File: config.mk
export PLATFORM = asap7
export DESIGN_NAME = seq_pattern_tx
export DESIGN_NICKNAME = d
export VERILOG_FILES = /design/src/rtl/seq_pattern_tx.sv
export SDC_FILE = /design/constraint.sdc
export NUM_CORES = 1
export LEC_CHECK = 0
export ABC_CLOCK_PERIOD_IN_PS = 400
export BUFFER_PORTS_ARGS = -buffer_cell BUFx2_ASAP7_75t_R
export CAP_MARGIN = 20
export CORE_MARGIN = 0.5
export CORE_UTILIZATION = 55
export CORNER = TC
export DETAILED_ROUTE_END_ITERATION = 8
export PLACE_DENSITY = 0.89
export SLEW_MARGIN = 5
export SYNTH_ARGS = -nofsm -noshare
export SYNTH_HDL_FRONTEND = slang
export SYNTH_SLANG_ARGS = --single-unit
File: constraint.sdc
# times in ps, capacitances in fF
create_clock -name clk -period 400 [get_ports clk]
set_clock_uncertainty 20 [all_clocks]
set_input_delay 40 -clock clk [delete_from_list [all_inputs] [get_ports clk]]
set_output_delay 40 -clock clk [all_outputs]
set_load 1 [all_outputs]
File: src/rtl/seq_pattern_tx.sv
// seq_pattern_tx: serial MSB-first pattern transmitter with repeat count and optional idle gap
module seq_pattern_tx #(
    parameter int PAT_W = 4,
    parameter int CNT_W = 8
) (
    input  logic             clk,
    input  logic             rst,
    input  logic [PAT_W-1:0] pat_in,
    input  logic [CNT_W-1:0] rpt_cnt,
    input  logic             gap_en,
    input  logic             pat_valid,
    output logic             pat_ready,
    output logic             out_bit,
    output logic             out_valid,
    output logic             busy,
    output logic             done
);
    localparam int BC_W = $clog2(PAT_W);
    localparam logic [BC_W-1:0] BIT_MAX = BC_W'(PAT_W - 1);
    typedef enum logic [1:0] {IDLE, SHIFT, GAP, DONE} state_t;
    state_t             state_q, state_d;
    logic [PAT_W-1:0]   pat_q, pat_d, sh_q, sh_d;
    logic [BC_W-1:0]    bit_q, bit_d;
    logic [CNT_W-1:0]   rpt_q, rpt_d;
    logic               gap_q, gap_d;
    assign pat_ready = state_q == IDLE;
    assign busy      = state_q != IDLE;
    assign out_valid = state_q == SHIFT;
    assign out_bit   = out_valid & sh_q[PAT_W-1];
    assign done      = state_q == DONE;
    // state and datapath registers, cleared by synchronous reset
    always_ff @(posedge clk) begin
        if (rst) begin
            state_q <= IDLE;
            pat_q   <= '0;
            sh_q    <= '0;
            bit_q   <= '0;
            rpt_q   <= '0;
            gap_q   <= 1'b0;
        end else begin
            state_q <= state_d;
            pat_q   <= pat_d;
            sh_q    <= sh_d;
            bit_q   <= bit_d;
            rpt_q   <= rpt_d;
            gap_q   <= gap_d;
        end
    end
    // next-state: accept in IDLE, shift out bits, reload or gap between repetitions
    always_comb begin
        state_d = state_q;
        pat_d   = pat_q;
        sh_d    = sh_q;
        bit_d   = bit_q;
        rpt_d   = rpt_q;
        gap_d   = gap_q;
        case (state_q)
            IDLE: if (pat_valid) begin
                pat_d   = pat_in;
                sh_d    = pat_in;
                rpt_d   = (rpt_cnt == '0) ? CNT_W'(1) : rpt_cnt;
                gap_d   = gap_en;
                bit_d   = BIT_MAX;
                state_d = SHIFT;
            end
            SHIFT: begin
                sh_d = {sh_q[PAT_W-2:0], 1'b0};
                if (bit_q != '0) begin
                    bit_d = bit_q - 1'b1;
                end else if (rpt_q > CNT_W'(1)) begin
                    rpt_d = rpt_q - 1'b1;
                    if (gap_q) begin
                        state_d = GAP;
                    end else begin
                        sh_d  = pat_q;
                        bit_d = BIT_MAX;
                    end
                end else begin
                    state_d = DONE;
                end
            end
            GAP: begin
                sh_d    = pat_q;
                bit_d   = BIT_MAX;
                state_d = SHIFT;
            end
            DONE:    state_d = IDLE;
            default: state_d = IDLE;
        endcase
    end
endmodule

==> results.txt, run 1 <==
- Average instance area after synthesis: roughly 0.13 um2
- Along the worst path, the maximum fanout reaches 17.
- Largest net degree at the start of global routing: 18
- From left edge to right edge, the die measures 6.96 um.
* Synth warnings: 1
- Setup repair after global routing left no endpoint under its margin.
- Netlist cell types: 34
- After layout, the worst setup slack is about 42 ps.
* DR WL/cell: about 1.8 um
* Starting density of the core: 0.585
- The clock reaches the later pin of the worst-skew pair after just over 50 ps.
- For this run, the top clock speed supported by timing is between 2000 and 3000 MHz.
- Hold buffer count at CTS: 7
- After detailed routing, the number of vias per cell comes to between 7 and 8.
- Crit path required time: roughly 340 ps
- The worst pin sits at a relative slew slack of 0.583.
- CP Capture Type: output port
- Of the total power, registers draw 0.396.
- Of the post-synthesis cell area, the dominant cell type holds 0.313.
- Clock tree synthesis selected as its root buffer the cell BUFx2.
* Overflow left after global routing: 0
* Count of final hold-check violations: 0
- NetSw: 0.0000756 W
- The HPWL after detailed placement is about 280 um.
* Die outline area: between 40 and 50 um2
- Bufs on Longest Clock Path: 2
* Multi-input gate area: 11.3 um2
- Synthesis produced a netlist whose cell count is 149.
- The routed design has approximately 370 um of wire.
- Of the cells placed in the final design, the portion with a size suffix greater than 1 is 0.347.
- H-tree depth reported by CTS: 1
- Clk pin slew, worst setup/hold paths: 45 ps
- Gates resized during post-CTS repair numbered 0.
- Leading cell types by total area after synthesis: DFFHQNx1 (31%), AO21x1 (12%), AOI221x1 (6.3%)
- The max-slew violation total from the final report was 0.
- Buf+Inv Stages, Crit Path: 3
* Clock buffer count from CTS: 3
- IR analysis of the VDD net gives a maximum drop of around 9.4 mV.
* Arrival time at the worst endpoint: 298 ps
* Final Net Count: approximately 190
- Switching part of the total: 0.345
* Int Power: approximately 0.00014 W
* Detailed-router iteration count before antenna repair: 2
- Fin crit share: 0.895
- CTS tree: built
- Setup violations remaining at the end of the flow were counted as 0.
- On the critical path, the stage with the largest delay is an instance of DFFHQNx1.
- In this design, the largest share of critical-path delay is due to flip-flops.
* Setup Fix Bufs, Post-CTS: 0
* Longest individual stage delay on the worst path: around 120 ps
- Number of inserted diodes: 0
- The share of total power dissipated in combinational logic is 0.353.
- Row generation in the floorplan step produced 21 rows.
- The core region is approximately 33 um2.
- Power Density: about 10000 nW/um2
- The routed layout has around 1500 vias.
- Max-cap violations in this run came to 0.
* LEAKAGE: approximately 16 nW
- Fraction of the yosys area taken by sequential cells: 0.313
- Dominant cell type by area after synthesis: DFFHQNx1
- Proportion of power drawn by the clock network: 0.251
* Startpoint type of the worst setup path: flip-flop
- Prior to clock tree synthesis, the placed netlist has a worst setup slack of 84.2 ps.
* Final weighted congestion in routability-driven placement: 0.487
* Cells along the critical path: INVx5 -> NAND2x2 -> INVx4 -> BUFx2
- Worst-margin pin slew: 134 ps
- Seq. cell area: ~6.1 um2
- Leaving out fill and tap cells, the most frequent cell in the layout is BUFx2.
* Total of flip-flops plus latches after synthesis: 21
* Clock sinks: 21
- The first global-routing pass estimated ~630 um of wire.
* Post-layout min period: around 360 ps
- Relative to the synthesized area, the layout overhead comes to 12.9%.
- The detail route stage leaves a number of antenna-violating nets equal to 0.
- Ports: 21
* Total DRC errors in the routed layout: 0
- Vertical die dimension: about 7.0 um
- In this run the worst hold path is classified as primary input to flip-flop.
* IO Port Bufs: 20
- In the global route stage, overall resource usage came out at 0.101.
* Most used cells in the layout excluding fill and tap cells: BUFx2 (30), AO21x1 (27), DFFHQNx1 (21)
* Cell area after synthesis: around 20 um2
- The run finished with clean final reports.
- Setup TNS after final layout: 0 ps
- Fill cell instance count of the final layout: 180
- Number of design-rule violations left by the first detailed-router iteration: 33
* Syn_nets: 165
* Vias in the first global route: ~1500
- The critical path is of the flip-flop to output port type.
## cell families after synthesis
logic type | count (synthesis) | share of synthesized area
flip-flops | 21 | 0.313
buffers and inverters | 23 | 0.106
AND/OR/NAND/NOR | 44 | 0.222
AO/OA/AOI/OAI | 61 | 0.359
## routing by layer
metal / GRT usage / routed length [um]
M2: 0.216 / 131
M3: 0.218 / 196
M4: 0.0326 / 28
M5: 0.0252 / 14
M6: 0 / 0
M7: 0 / 0
## sequential cells by signal (all words and copies together) (netlist names)
signal,cells
state_q,2
sh_q,4
rpt_q,8
gap_q,1
pat_q,4
bit_q,2
## synthesized netlist by cell type (all sizes together)
| cell type | count |
|---|---|
| AND2 | 4 |
| NOR2 | 6 |
| OAI21 | 7 |
| NAND2 | 15 |
| AND4 | 4 |
| AO32 | 4 |
| AOI221 | 6 |
| AO21 | 27 |
| OR4 | 3 |
| AND3 | 6 |
| AOI21 | 3 |
| BUF | 10 |
| AO22 | 1 |
| OA211 | 7 |
| INV | 13 |
| OR3 | 1 |
| OR2 | 2 |
| AND5 | 2 |
| AOI211 | 2 |
| NAND3 | 1 |
| OA21 | 3 |
| DFFHQN | 21 |
| AO221 | 1 |
## worst paths after layout
path                    from   endpoint  slack [ps]  cells after the start
hold reg to reg      sh_q[1]    sh_q[1]          43                      1
hold / removal    rpt_cnt[4]   rpt_q[4]           4                      3
setup / recovery  state_q[0]  out_valid          42                      4
setup reg to reg  state_q[0]   rpt_q[3]          73                      6
## worst register-to-register path: stages, from the launching register on
cell      delay, ps
DFFHQNx1        116
INVx5            21
NAND2x2          45
INVx4            35
AND5x1           36
AO21x1           23
AOI221x1         15
## power groups by stage
| stage | Combinational [W] | Clock (W) | Sequential [W] |
|---|---|---|---|
| finish | 0.0000774 | 0.0000549 | 0.0000866 |
| global route | 0.0000806 | 0.0000560 | 0.0000875 |
| CTS | 0.0000772 | 0.0000543 | 0.0000865 |
| detailed placement | 0.0000758 | 0 | 0.0000892 |
| global placement | 0.0000740 | 0 | 0.0000889 |
| floorplan | 0.0000746 | 0 | 0.0000852 |
## per-stage QoR
step                std cells  area, um2  hold WS, ps  power (W)  utilization
CTS                       212       22.1         4.31   0.000218        0.661
detailed placement        201       20.9         43.5   0.000165        0.626
finish                    212       22.1         3.71   0.000219        0.661
floorplan                 149       19.5         33.3   0.000160            -
global placement          201       20.9         41.6   0.000163        0.626
global route              212       22.1         3.31   0.000224        0.661
## final cells by class
class                      count  share of cell area
clock buffer                   4              0.0297
tap                           42              0.0555
timing repair buffer          27              0.0892
sequential                    21               0.278
inverter                      13              0.0337
multi-input combinational    105               0.514
(Power assumes the default switching activity.)
==> run 2: changes to the inputs <==
--- a/config.mk
+++ b/config.mk
@@ -9,10 +9,10 @@
 export BUFFER_PORTS_ARGS = -buffer_cell BUFx2_ASAP7_75t_R
 export CAP_MARGIN = 20
 export CORE_MARGIN = 0.5
-export CORE_UTILIZATION = 55
+export CORE_UTILIZATION = 40
 export CORNER = TC
 export DETAILED_ROUTE_END_ITERATION = 8
-export PLACE_DENSITY = 0.89
+export PLACE_DENSITY = 0.72
 export SLEW_MARGIN = 5
 export SYNTH_ARGS = -nofsm -noshare
 export SYNTH_HDL_FRONTEND = slang
==> run 2 against run 1 <==
Global-route usage shrank 2.7 points. Final cell count grew 3.8%. Fmax grew 2.6%. Setup slack gained 9.0 ps. Core utilization shrank 19 points. Sequential power is essentially flat. First-iteration DRC count shrank 61%. Die area grew 32%. Largest power group unchanged.
==> results.txt, run 2 (synthesis gave the netlist of run 1 again) <==
- The reported leakage power was 16.1 nW (was 16.5 nW).
* Largest registers: rpt_q x8, pat_q x4, sh_q x4 (unchanged)
* Clock sinks: 21 (unchanged)
* Number of design-rule violations left by the first detailed-router iteration: 13 (was 33)
- Total Routed Length: 364 um (was 371 um)
- Master of the slowest instance on the critical path: DFFHQNx1 (unchanged)
* Layout-stage area growth over the synthesis result: 12.9% (unchanged)
- Clk pin slew, worst setup/hold paths: 39 ps (was 45 ps)
- Detail-routed via count per cell: 6.68 (was 7.03)
- The delay of the slowest cell on the worst path came to 114 ps (was 116 ps).
- The final antenna-violating net count was 0 (unchanged).
- The final cell count without fillers came to 220 (was 212).
- Floorplan row count: 25 (was 21)
- Global-route wire length before repair: 621 um (was 626 um)
- The insertion delay of the later-clocked pin in the worst-skew pair is 48 ps (was 52 ps).
* Worst Setup Path Type: flip-flop to output port (unchanged)
* Detailed-router iteration count before antenna repair: 2 (unchanged)
- Flop2flop setup slack: 79 ps (was 73 ps)
- The upper clock frequency limit was 2870 MHz (was 2790 MHz).
* HP Class: primary input to flip-flop (unchanged)
* Origin of the worst setup path: state_q[0] (unchanged)
- The fill cell total of the finished layout came to 253 (was 180).
- Setup Viol. Count Final: 0 (unchanged)
- The data arrival time of the worst path is 289 ps (was 298 ps).
* Power Density: 9160 nW/um2 (was 9920 nW/um2)
- Overflow left after global routing: 0 (unchanged)
- The number of input and output port buffers inserted was 20 (unchanged).
- Die outline area: 63.8 um2 (was 48.4 um2)
* Ports: 21 (unchanged)
- The most common cell after layout, fill and taps aside was BUFx2 (unchanged).
- DR WL/cell: 1.65 um (was 1.75 um)
- The worst reg-to-reg path cell count is 6 (unchanged).
- Hold path endpoint: rpt_q[4] (unchanged)
* Setup repair after global routing missed its margin: no (unchanged)
- Most used cells in the layout excluding fill and tap cells: BUFx2 (30), AO21x1 (27), DFFHQNx1 (21) (unchanged)
- The area of all placed cells without fillers was 22.1 um2 (unchanged).
- Smallest hold slack: 6.33 ps (was 3.71 ps)
* Total length of routed M3 wires: 185 um (was 196 um)
- Vias after detailed routing: 1470 (was 1491)
* Vias in the first global route: 1385 (was 1469)
- Count of final hold-check violations: 0 (unchanged)
* Worst-margin pin slew: 134 ps (about the same)
* Starting density of the core: 0.419 (was 0.585)
* Largest fanout of any net on the critical path: 17 (unchanged)
- Cells along the critical path: INVx5 -> NAND2x2 -> INVx4 -> BUFx2 (unchanged)
* CTS tree: built (unchanged)
- The number of cells in the design after placement is 209 (was 201).
- The number of max-cap violations came to 0 (unchanged).
- The final HPWL from detailed placement came to 273 um (was 277 um).
- Largest net degree at the start of global routing: 18 (unchanged)
- The start point of the worst min-delay path was rpt_cnt[4] (unchanged).
* Top reg by flops: rpt_q (unchanged)
- The number of buffers on the longest clock path was 2 (unchanged).
- Pins over their slew limit: 0 (unchanged)
- M2 wire length: 144 um (was 131 um)
* Vertical die dimension: 7.99 um (was 6.96 um)
* Setup TNS after final layout: 0 ps (unchanged)
- Clock root cell: BUFx2 (unchanged)
- Cells on Worst Hold Path: 3 (unchanged)
- Setup Fix Bufs, Post-CTS: 0 (unchanged)
- Total DRC errors in the routed layout: 0 (unchanged)
* Terminus of the critical flop-to-flop path: rpt_q[3] (unchanged)
* Peak VDD IR: 1.73 mV (was 9.37 mV)
- The core region area was 46.7 um2 (was 33.4 um2).
- Post-cts gate resize count: 0 (unchanged)
* Final weighted congestion in routability-driven placement: 0.525 (was 0.487)
* Total Routing Usage GR: 0.0739 (was 0.101)
- Startpoint type of the worst setup path: flip-flop (unchanged)
- Post-layout min period: 349 ps (was 358 ps)
* Fraction of layout cells with a size suffix above 1: 0.347 (unchanged)
- CP Capture Type: output port (unchanged)
- Final Net Count: 187 (unchanged)
- The TritonCTS buffer count was 3 (unchanged).
* Final total power: 0.000202 W (was 0.000219 W)
- Crit path required time: 340 ps (about the same)
- The x dimension of the die is 7.99 um (was 6.96 um).
- Number of inserted diodes: 0 (unchanged)
- Wire length on M4: 31 um (was 28 um)
- The number of flip-flops under the largest register name is 8 (unchanged).
* Fin crit share: 0.872 (was 0.895)
- Dpl cell area: 21.1 um2 (was 20.9 um2)
* Relative slew slack: 0.583 (about the same)
* Status: complete, no violations (unchanged)
- Beginning of the worst register-to-register path: state_q[0] (unchanged)
- The number of levels the H-tree was split into was 1 (unchanged).
run 2: how the worst max path moves through the flow:
stage,to,cells past startpoint
finish,out_valid,4
global route,out_valid,4
CTS,out_valid,4
detailed placement,rpt_q[2],5
global placement,rpt_q[2],5
floorplan,rpt_q[2],6
run 2: critical path, delay by kind of cell, from the launching register on:
| family | cells | cell delay, ps |
|---|---|---|
| AND/OR/NAND/NOR | 1 | 43 |
| buffers and inverters | 3 | 78 |
| flip-flops | 1 | 114 |
run 2: cell type report:
type / instances / area (um2) / area share
inverters: 13 / 0.744 / 0.0337
repair buffers: 27 / 1.97 / 0.0892
flip-flops and latches: 21 / 6.12 / 0.278
multi-input cells: 105 / 11.3 / 0.514
clock buffers: 4 / 0.423 / 0.0192
well taps: 50 / 1.46 / 0.0661
run 2: power by group:
part | internal, W | total, W | switching [W] | leakage [nW]
Sequential | 0.0000743 | 0.0000865 | 0.0000122 | 4.74
Clock | 0.0000182 | 0.0000383 | 0.0000200 | 0.512
Combinational | 0.0000365 | 0.0000771 | 0.0000406 | 10.8
Total | 0.000129 | 0.000202 | 0.0000729 | 16.1
run 2: stage by stage:
step | setup slack, ps | utilization
floorplan | 131 | -
detailed placement | 88.0 | 0.453
finish | 51.2 | 0.473
global route | 39.5 | 0.473
CTS | 53.2 | 0.471
global placement | 93.5 | 0.453
run 2: repair_timing:
action,CTS,global route
hold endpoints to repair,7,1
setup endpoints to repair,0,0
hold buffers,6,1
run 2: metal layers:
metal	up-vias	GRT usage	share of wire
M7	-	0	0
M6	0	0	0
M5	0	0.00868	0.0082
M4	7	0.0267	0.085
M3	79	0.156	0.51
M2	798	0.163	0.40
M1	586	-	-
==> run 3: changes to the inputs <==
==> constraint.sdc (replaced) <==
# times in ps, capacitances in fF
create_clock -name clk -period 400 [get_ports clk]
set_clock_uncertainty 20 [all_clocks]
set_input_delay 20 -clock clk [delete_from_list [all_inputs] [get_ports clk]]
set_output_delay 20 -clock clk [all_outputs]
set_load 1 [all_outputs]
==> run 3 against run 2 <==
Routed wire length up 6.3%. Critical path type unchanged. Design area up 5.9%. Sequential share of layout area down 1.6 points. Hold slack got worse by 2.5 ps. Setup slack improved by 20 ps. Flip-flop and latch count unchanged. Via count is 6.9% higher. Combinational power grew 5.3%.
==> results.txt, run 3 (synthesis gave the netlist of run 1 again) <==
- Status: complete, no violations (unchanged).
- DR WL/cell: 1.63 um (was 1.65 um)
* Wire length on M4: 29 um (was 31 um)
- The power per unit of standard cell area was 8810 nW/um2 (was 9160 nW/um2).
- The total inserted antenna cells was 0 (unchanged).
* Maximum frequency from static timing analysis: 3040 MHz (was 2870 MHz)
- Leading cell type in the layout, fill and taps excluded: BUFx2 (unchanged)
- Fraction of layout cells with a size suffix above 1: 0.410 (was 0.347)
- Largest registers: rpt_q x8, pat_q x4, sh_q x4 (unchanged)
- The setup TNS after final layout came to 0 ps (unchanged).
- The max-slew violation total from the final report came to 0 (unchanged).
* Crit path required time: 360 ps (was 340 ps)
- NetSw: 0.0000740 W (was 0.0000729 W)
- Relative slew slack: 0.583 (about the same)
* Post-layout min period: 329 ps (was 349 ps)
- The detailed-routing iteration count for the pre-antenna-repair pass is 3 (was 2).
- The die area was 63.8 um2 (unchanged).
- The final HPWL from detailed placement came to 273 um (unchanged).
- Setup repair after global routing missed its margin: no (unchanged).
- H-tree depth reported by CTS: 1 (unchanged)
- Peak VDD IR: 1.73 mV (about the same)
- The number of top-level design ports was 21 (unchanged).
* CTS tree: built (unchanged)
* Floorplan row count: 25 (unchanged)
- Vias after detailed routing: 1571 (was 1470)
- The kind of end point of the critical path is an output port (unchanged).
- Total Routing Usage GR: 0.0781 (was 0.0739)
* Worst-margin pin slew: 133 ps (was 134 ps)
- The switching share of power is 0.359 (was 0.361).
- Worst Setup Path Type: flip-flop to output port (unchanged)
- The clock tree root buffer cell is BUFx2 (unchanged).
- Post-route worst setup slack: 70.9 ps (was 51.2 ps)
* Final weighted congestion in routability-driven placement: 0.525 (unchanged)
- The number of clock sinks came to 21 (unchanged).
* Post-cts gate resize count: 0 (unchanged)
- Number of design-rule violations left by the first detailed-router iteration: 18 (was 13)
- HP Class: primary input to flip-flop (unchanged)
- Total Routed Length: 387 um (was 364 um)
* M2 wire length: 152 um (was 144 um)
* Combinational power share: 0.394 (was 0.382)
- Setup Fix Bufs, Post-CTS: 0 (unchanged)
- The final cell count without fillers is 238 (was 220).
- Maximum Capacitance Violations: 0 (unchanged)
- Overflow left after global routing: 0 (unchanged)
* Int Power: 0.000132 W (was 0.000129 W)
* Core region area: 46.7 um2 (unchanged)
* Layout-stage area growth over the synthesis result: 19.6% (was 12.9%)
- Top reg by flops: rpt_q (unchanged)
- Detail-routed via count per cell: 6.60 (was 6.68)
- The fraction of the cycle the final worst path needs was 0.823 (was 0.872).
* Vias in the first global route: 1462 (was 1385)
* IO Port Bufs: 20 (unchanged)
- Die outline width: 7.99 um (unchanged)
- Bufs on Longest Clock Path: 2 (unchanged)
- The maximum number of pins on one net before global-route repair came to 18 (unchanged).
- Setup Viol. Count Final: 0 (unchanged)
* Hold buffer count at CTS: 25 (was 6)
- The element type at the critical path start was a flip-flop (unchanged).
* Clock buffer count from CTS: 3 (unchanged)
* Reg power frac: 0.420 (was 0.429)
- The number of nets in the layout came to 205 (was 187).
- The data arrival time of the worst path came to 289 ps (about the same).
* Vertical die dimension: 7.99 um (unchanged)
* Total length of routed M3 wires: 202 um (was 185 um)
- The global-route wire length before repair is 657 um (was 621 um).
* Max FFs per register: 8 (unchanged)
* Starting density of the core: 0.419 (unchanged)
- Proportion of power drawn by the clock network: 0.185 (was 0.190)
- Total DRC errors in the routed layout: 0 (unchanged)
- The pre-CTS setup slack came to 88.0 ps (unchanged).
- The final antenna-violating net count is 0 (unchanged).
- Most used cells in the layout excluding fill and tap cells: BUFx2 (48), AO21x1 (27), DFFHQNx1 (21) (was BUFx2 (30), AO21x1 (27), DFFHQNx1 (21)).
- The clock-pin slew of the registers on the worst-case setup and hold paths is 38 ps (was 39 ps).
* LEAKAGE: 17.4 nW (was 16.1 nW)
- Final total power: 0.000206 W (was 0.000202 W)
- Number of placed instances with taps included: 209 (unchanged)
- The largest driver fanout on the critical path came to 17 (unchanged).
- The final number of hold-violating endpoints came to 0 (unchanged).
- The insertion delay of the later-clocked pin in the worst-skew pair was 48 ps (about the same).
-- run 3: cell count changes in the layout (fill, tap and decap cells not counted), sizes merged --
cell and delta:
BUF +18
-- run 3: routing by layer --
| layer | track usage | vias up | share of wire |
|---|---|---|---|
| M1 | - | 622 | - |
| M2 | 0.168 | 850 | 0.39 |
| M3 | 0.169 | 92 | 0.52 |
| M4 | 0.0280 | 7 | 0.075 |
| M5 | 0.00868 | 0 | 0.0052 |
| M6 | 0 | 0 | 0 |
| M7 | 0 | - | 0 |
-- run 3: area by class of cell --
type	instances	area, um2
Fill cell	252	23.3
Multi-Input combinational cell	105	11.3
Sequential cell	21	6.12
Timing Repair Buffer	45	3.28
Tap cell	50	1.46
Inverter	13	0.744
Clock buffer	4	0.423
-- run 3: metrics by stage --
step | hold WS (ps) | instance area (um2) | utilization
after floorplan | 13.3 | 19.5 | -
after global placement | 36.0 | 21.1 | 0.453
after detailed placement | 35.6 | 21.1 | 0.453
after CTS | 3.63 | 23.4 | 0.501
after global routing | 2.51 | 23.4 | 0.501
final | 3.84 | 23.4 | 0.501
-- run 3: power groups by stage --
| stage | combinational (W) | sequential (W) | clock, W |
|---|---|---|---|
| 2_1_floorplan | 0.0000746 | 0.0000852 | 0 |
| 3_3_place_gp | 0.0000747 | 0.0000890 | 0 |
| 3_5_place_dp | 0.0000752 | 0.0000893 | 0 |
| 4_1_cts | 0.0000806 | 0.0000864 | 0.0000384 |
| 5_1_grt | 0.0000845 | 0.0000874 | 0.0000396 |
| 6_report | 0.0000812 | 0.0000866 | 0.0000382 |
-- run 3: path summary, 6_finish.rpt --
path                                 start        end  slack (ps)  cells after the start
worst max-delay path            state_q[0]  out_valid          71                      4
worst min-delay path            rpt_cnt[4]   rpt_q[4]           4                      4
worst max register to register  state_q[0]   rpt_q[5]          75                      6
worst min register to register     sh_q[1]    sh_q[1]          42                      1
-- run 3: worst max-delay path, cell delays in order, from the launching register on --
cell	delay (ps)
DFFHQNx1	113
INVx5	19
NAND2x2	43
INVx4	30
BUFx2	29
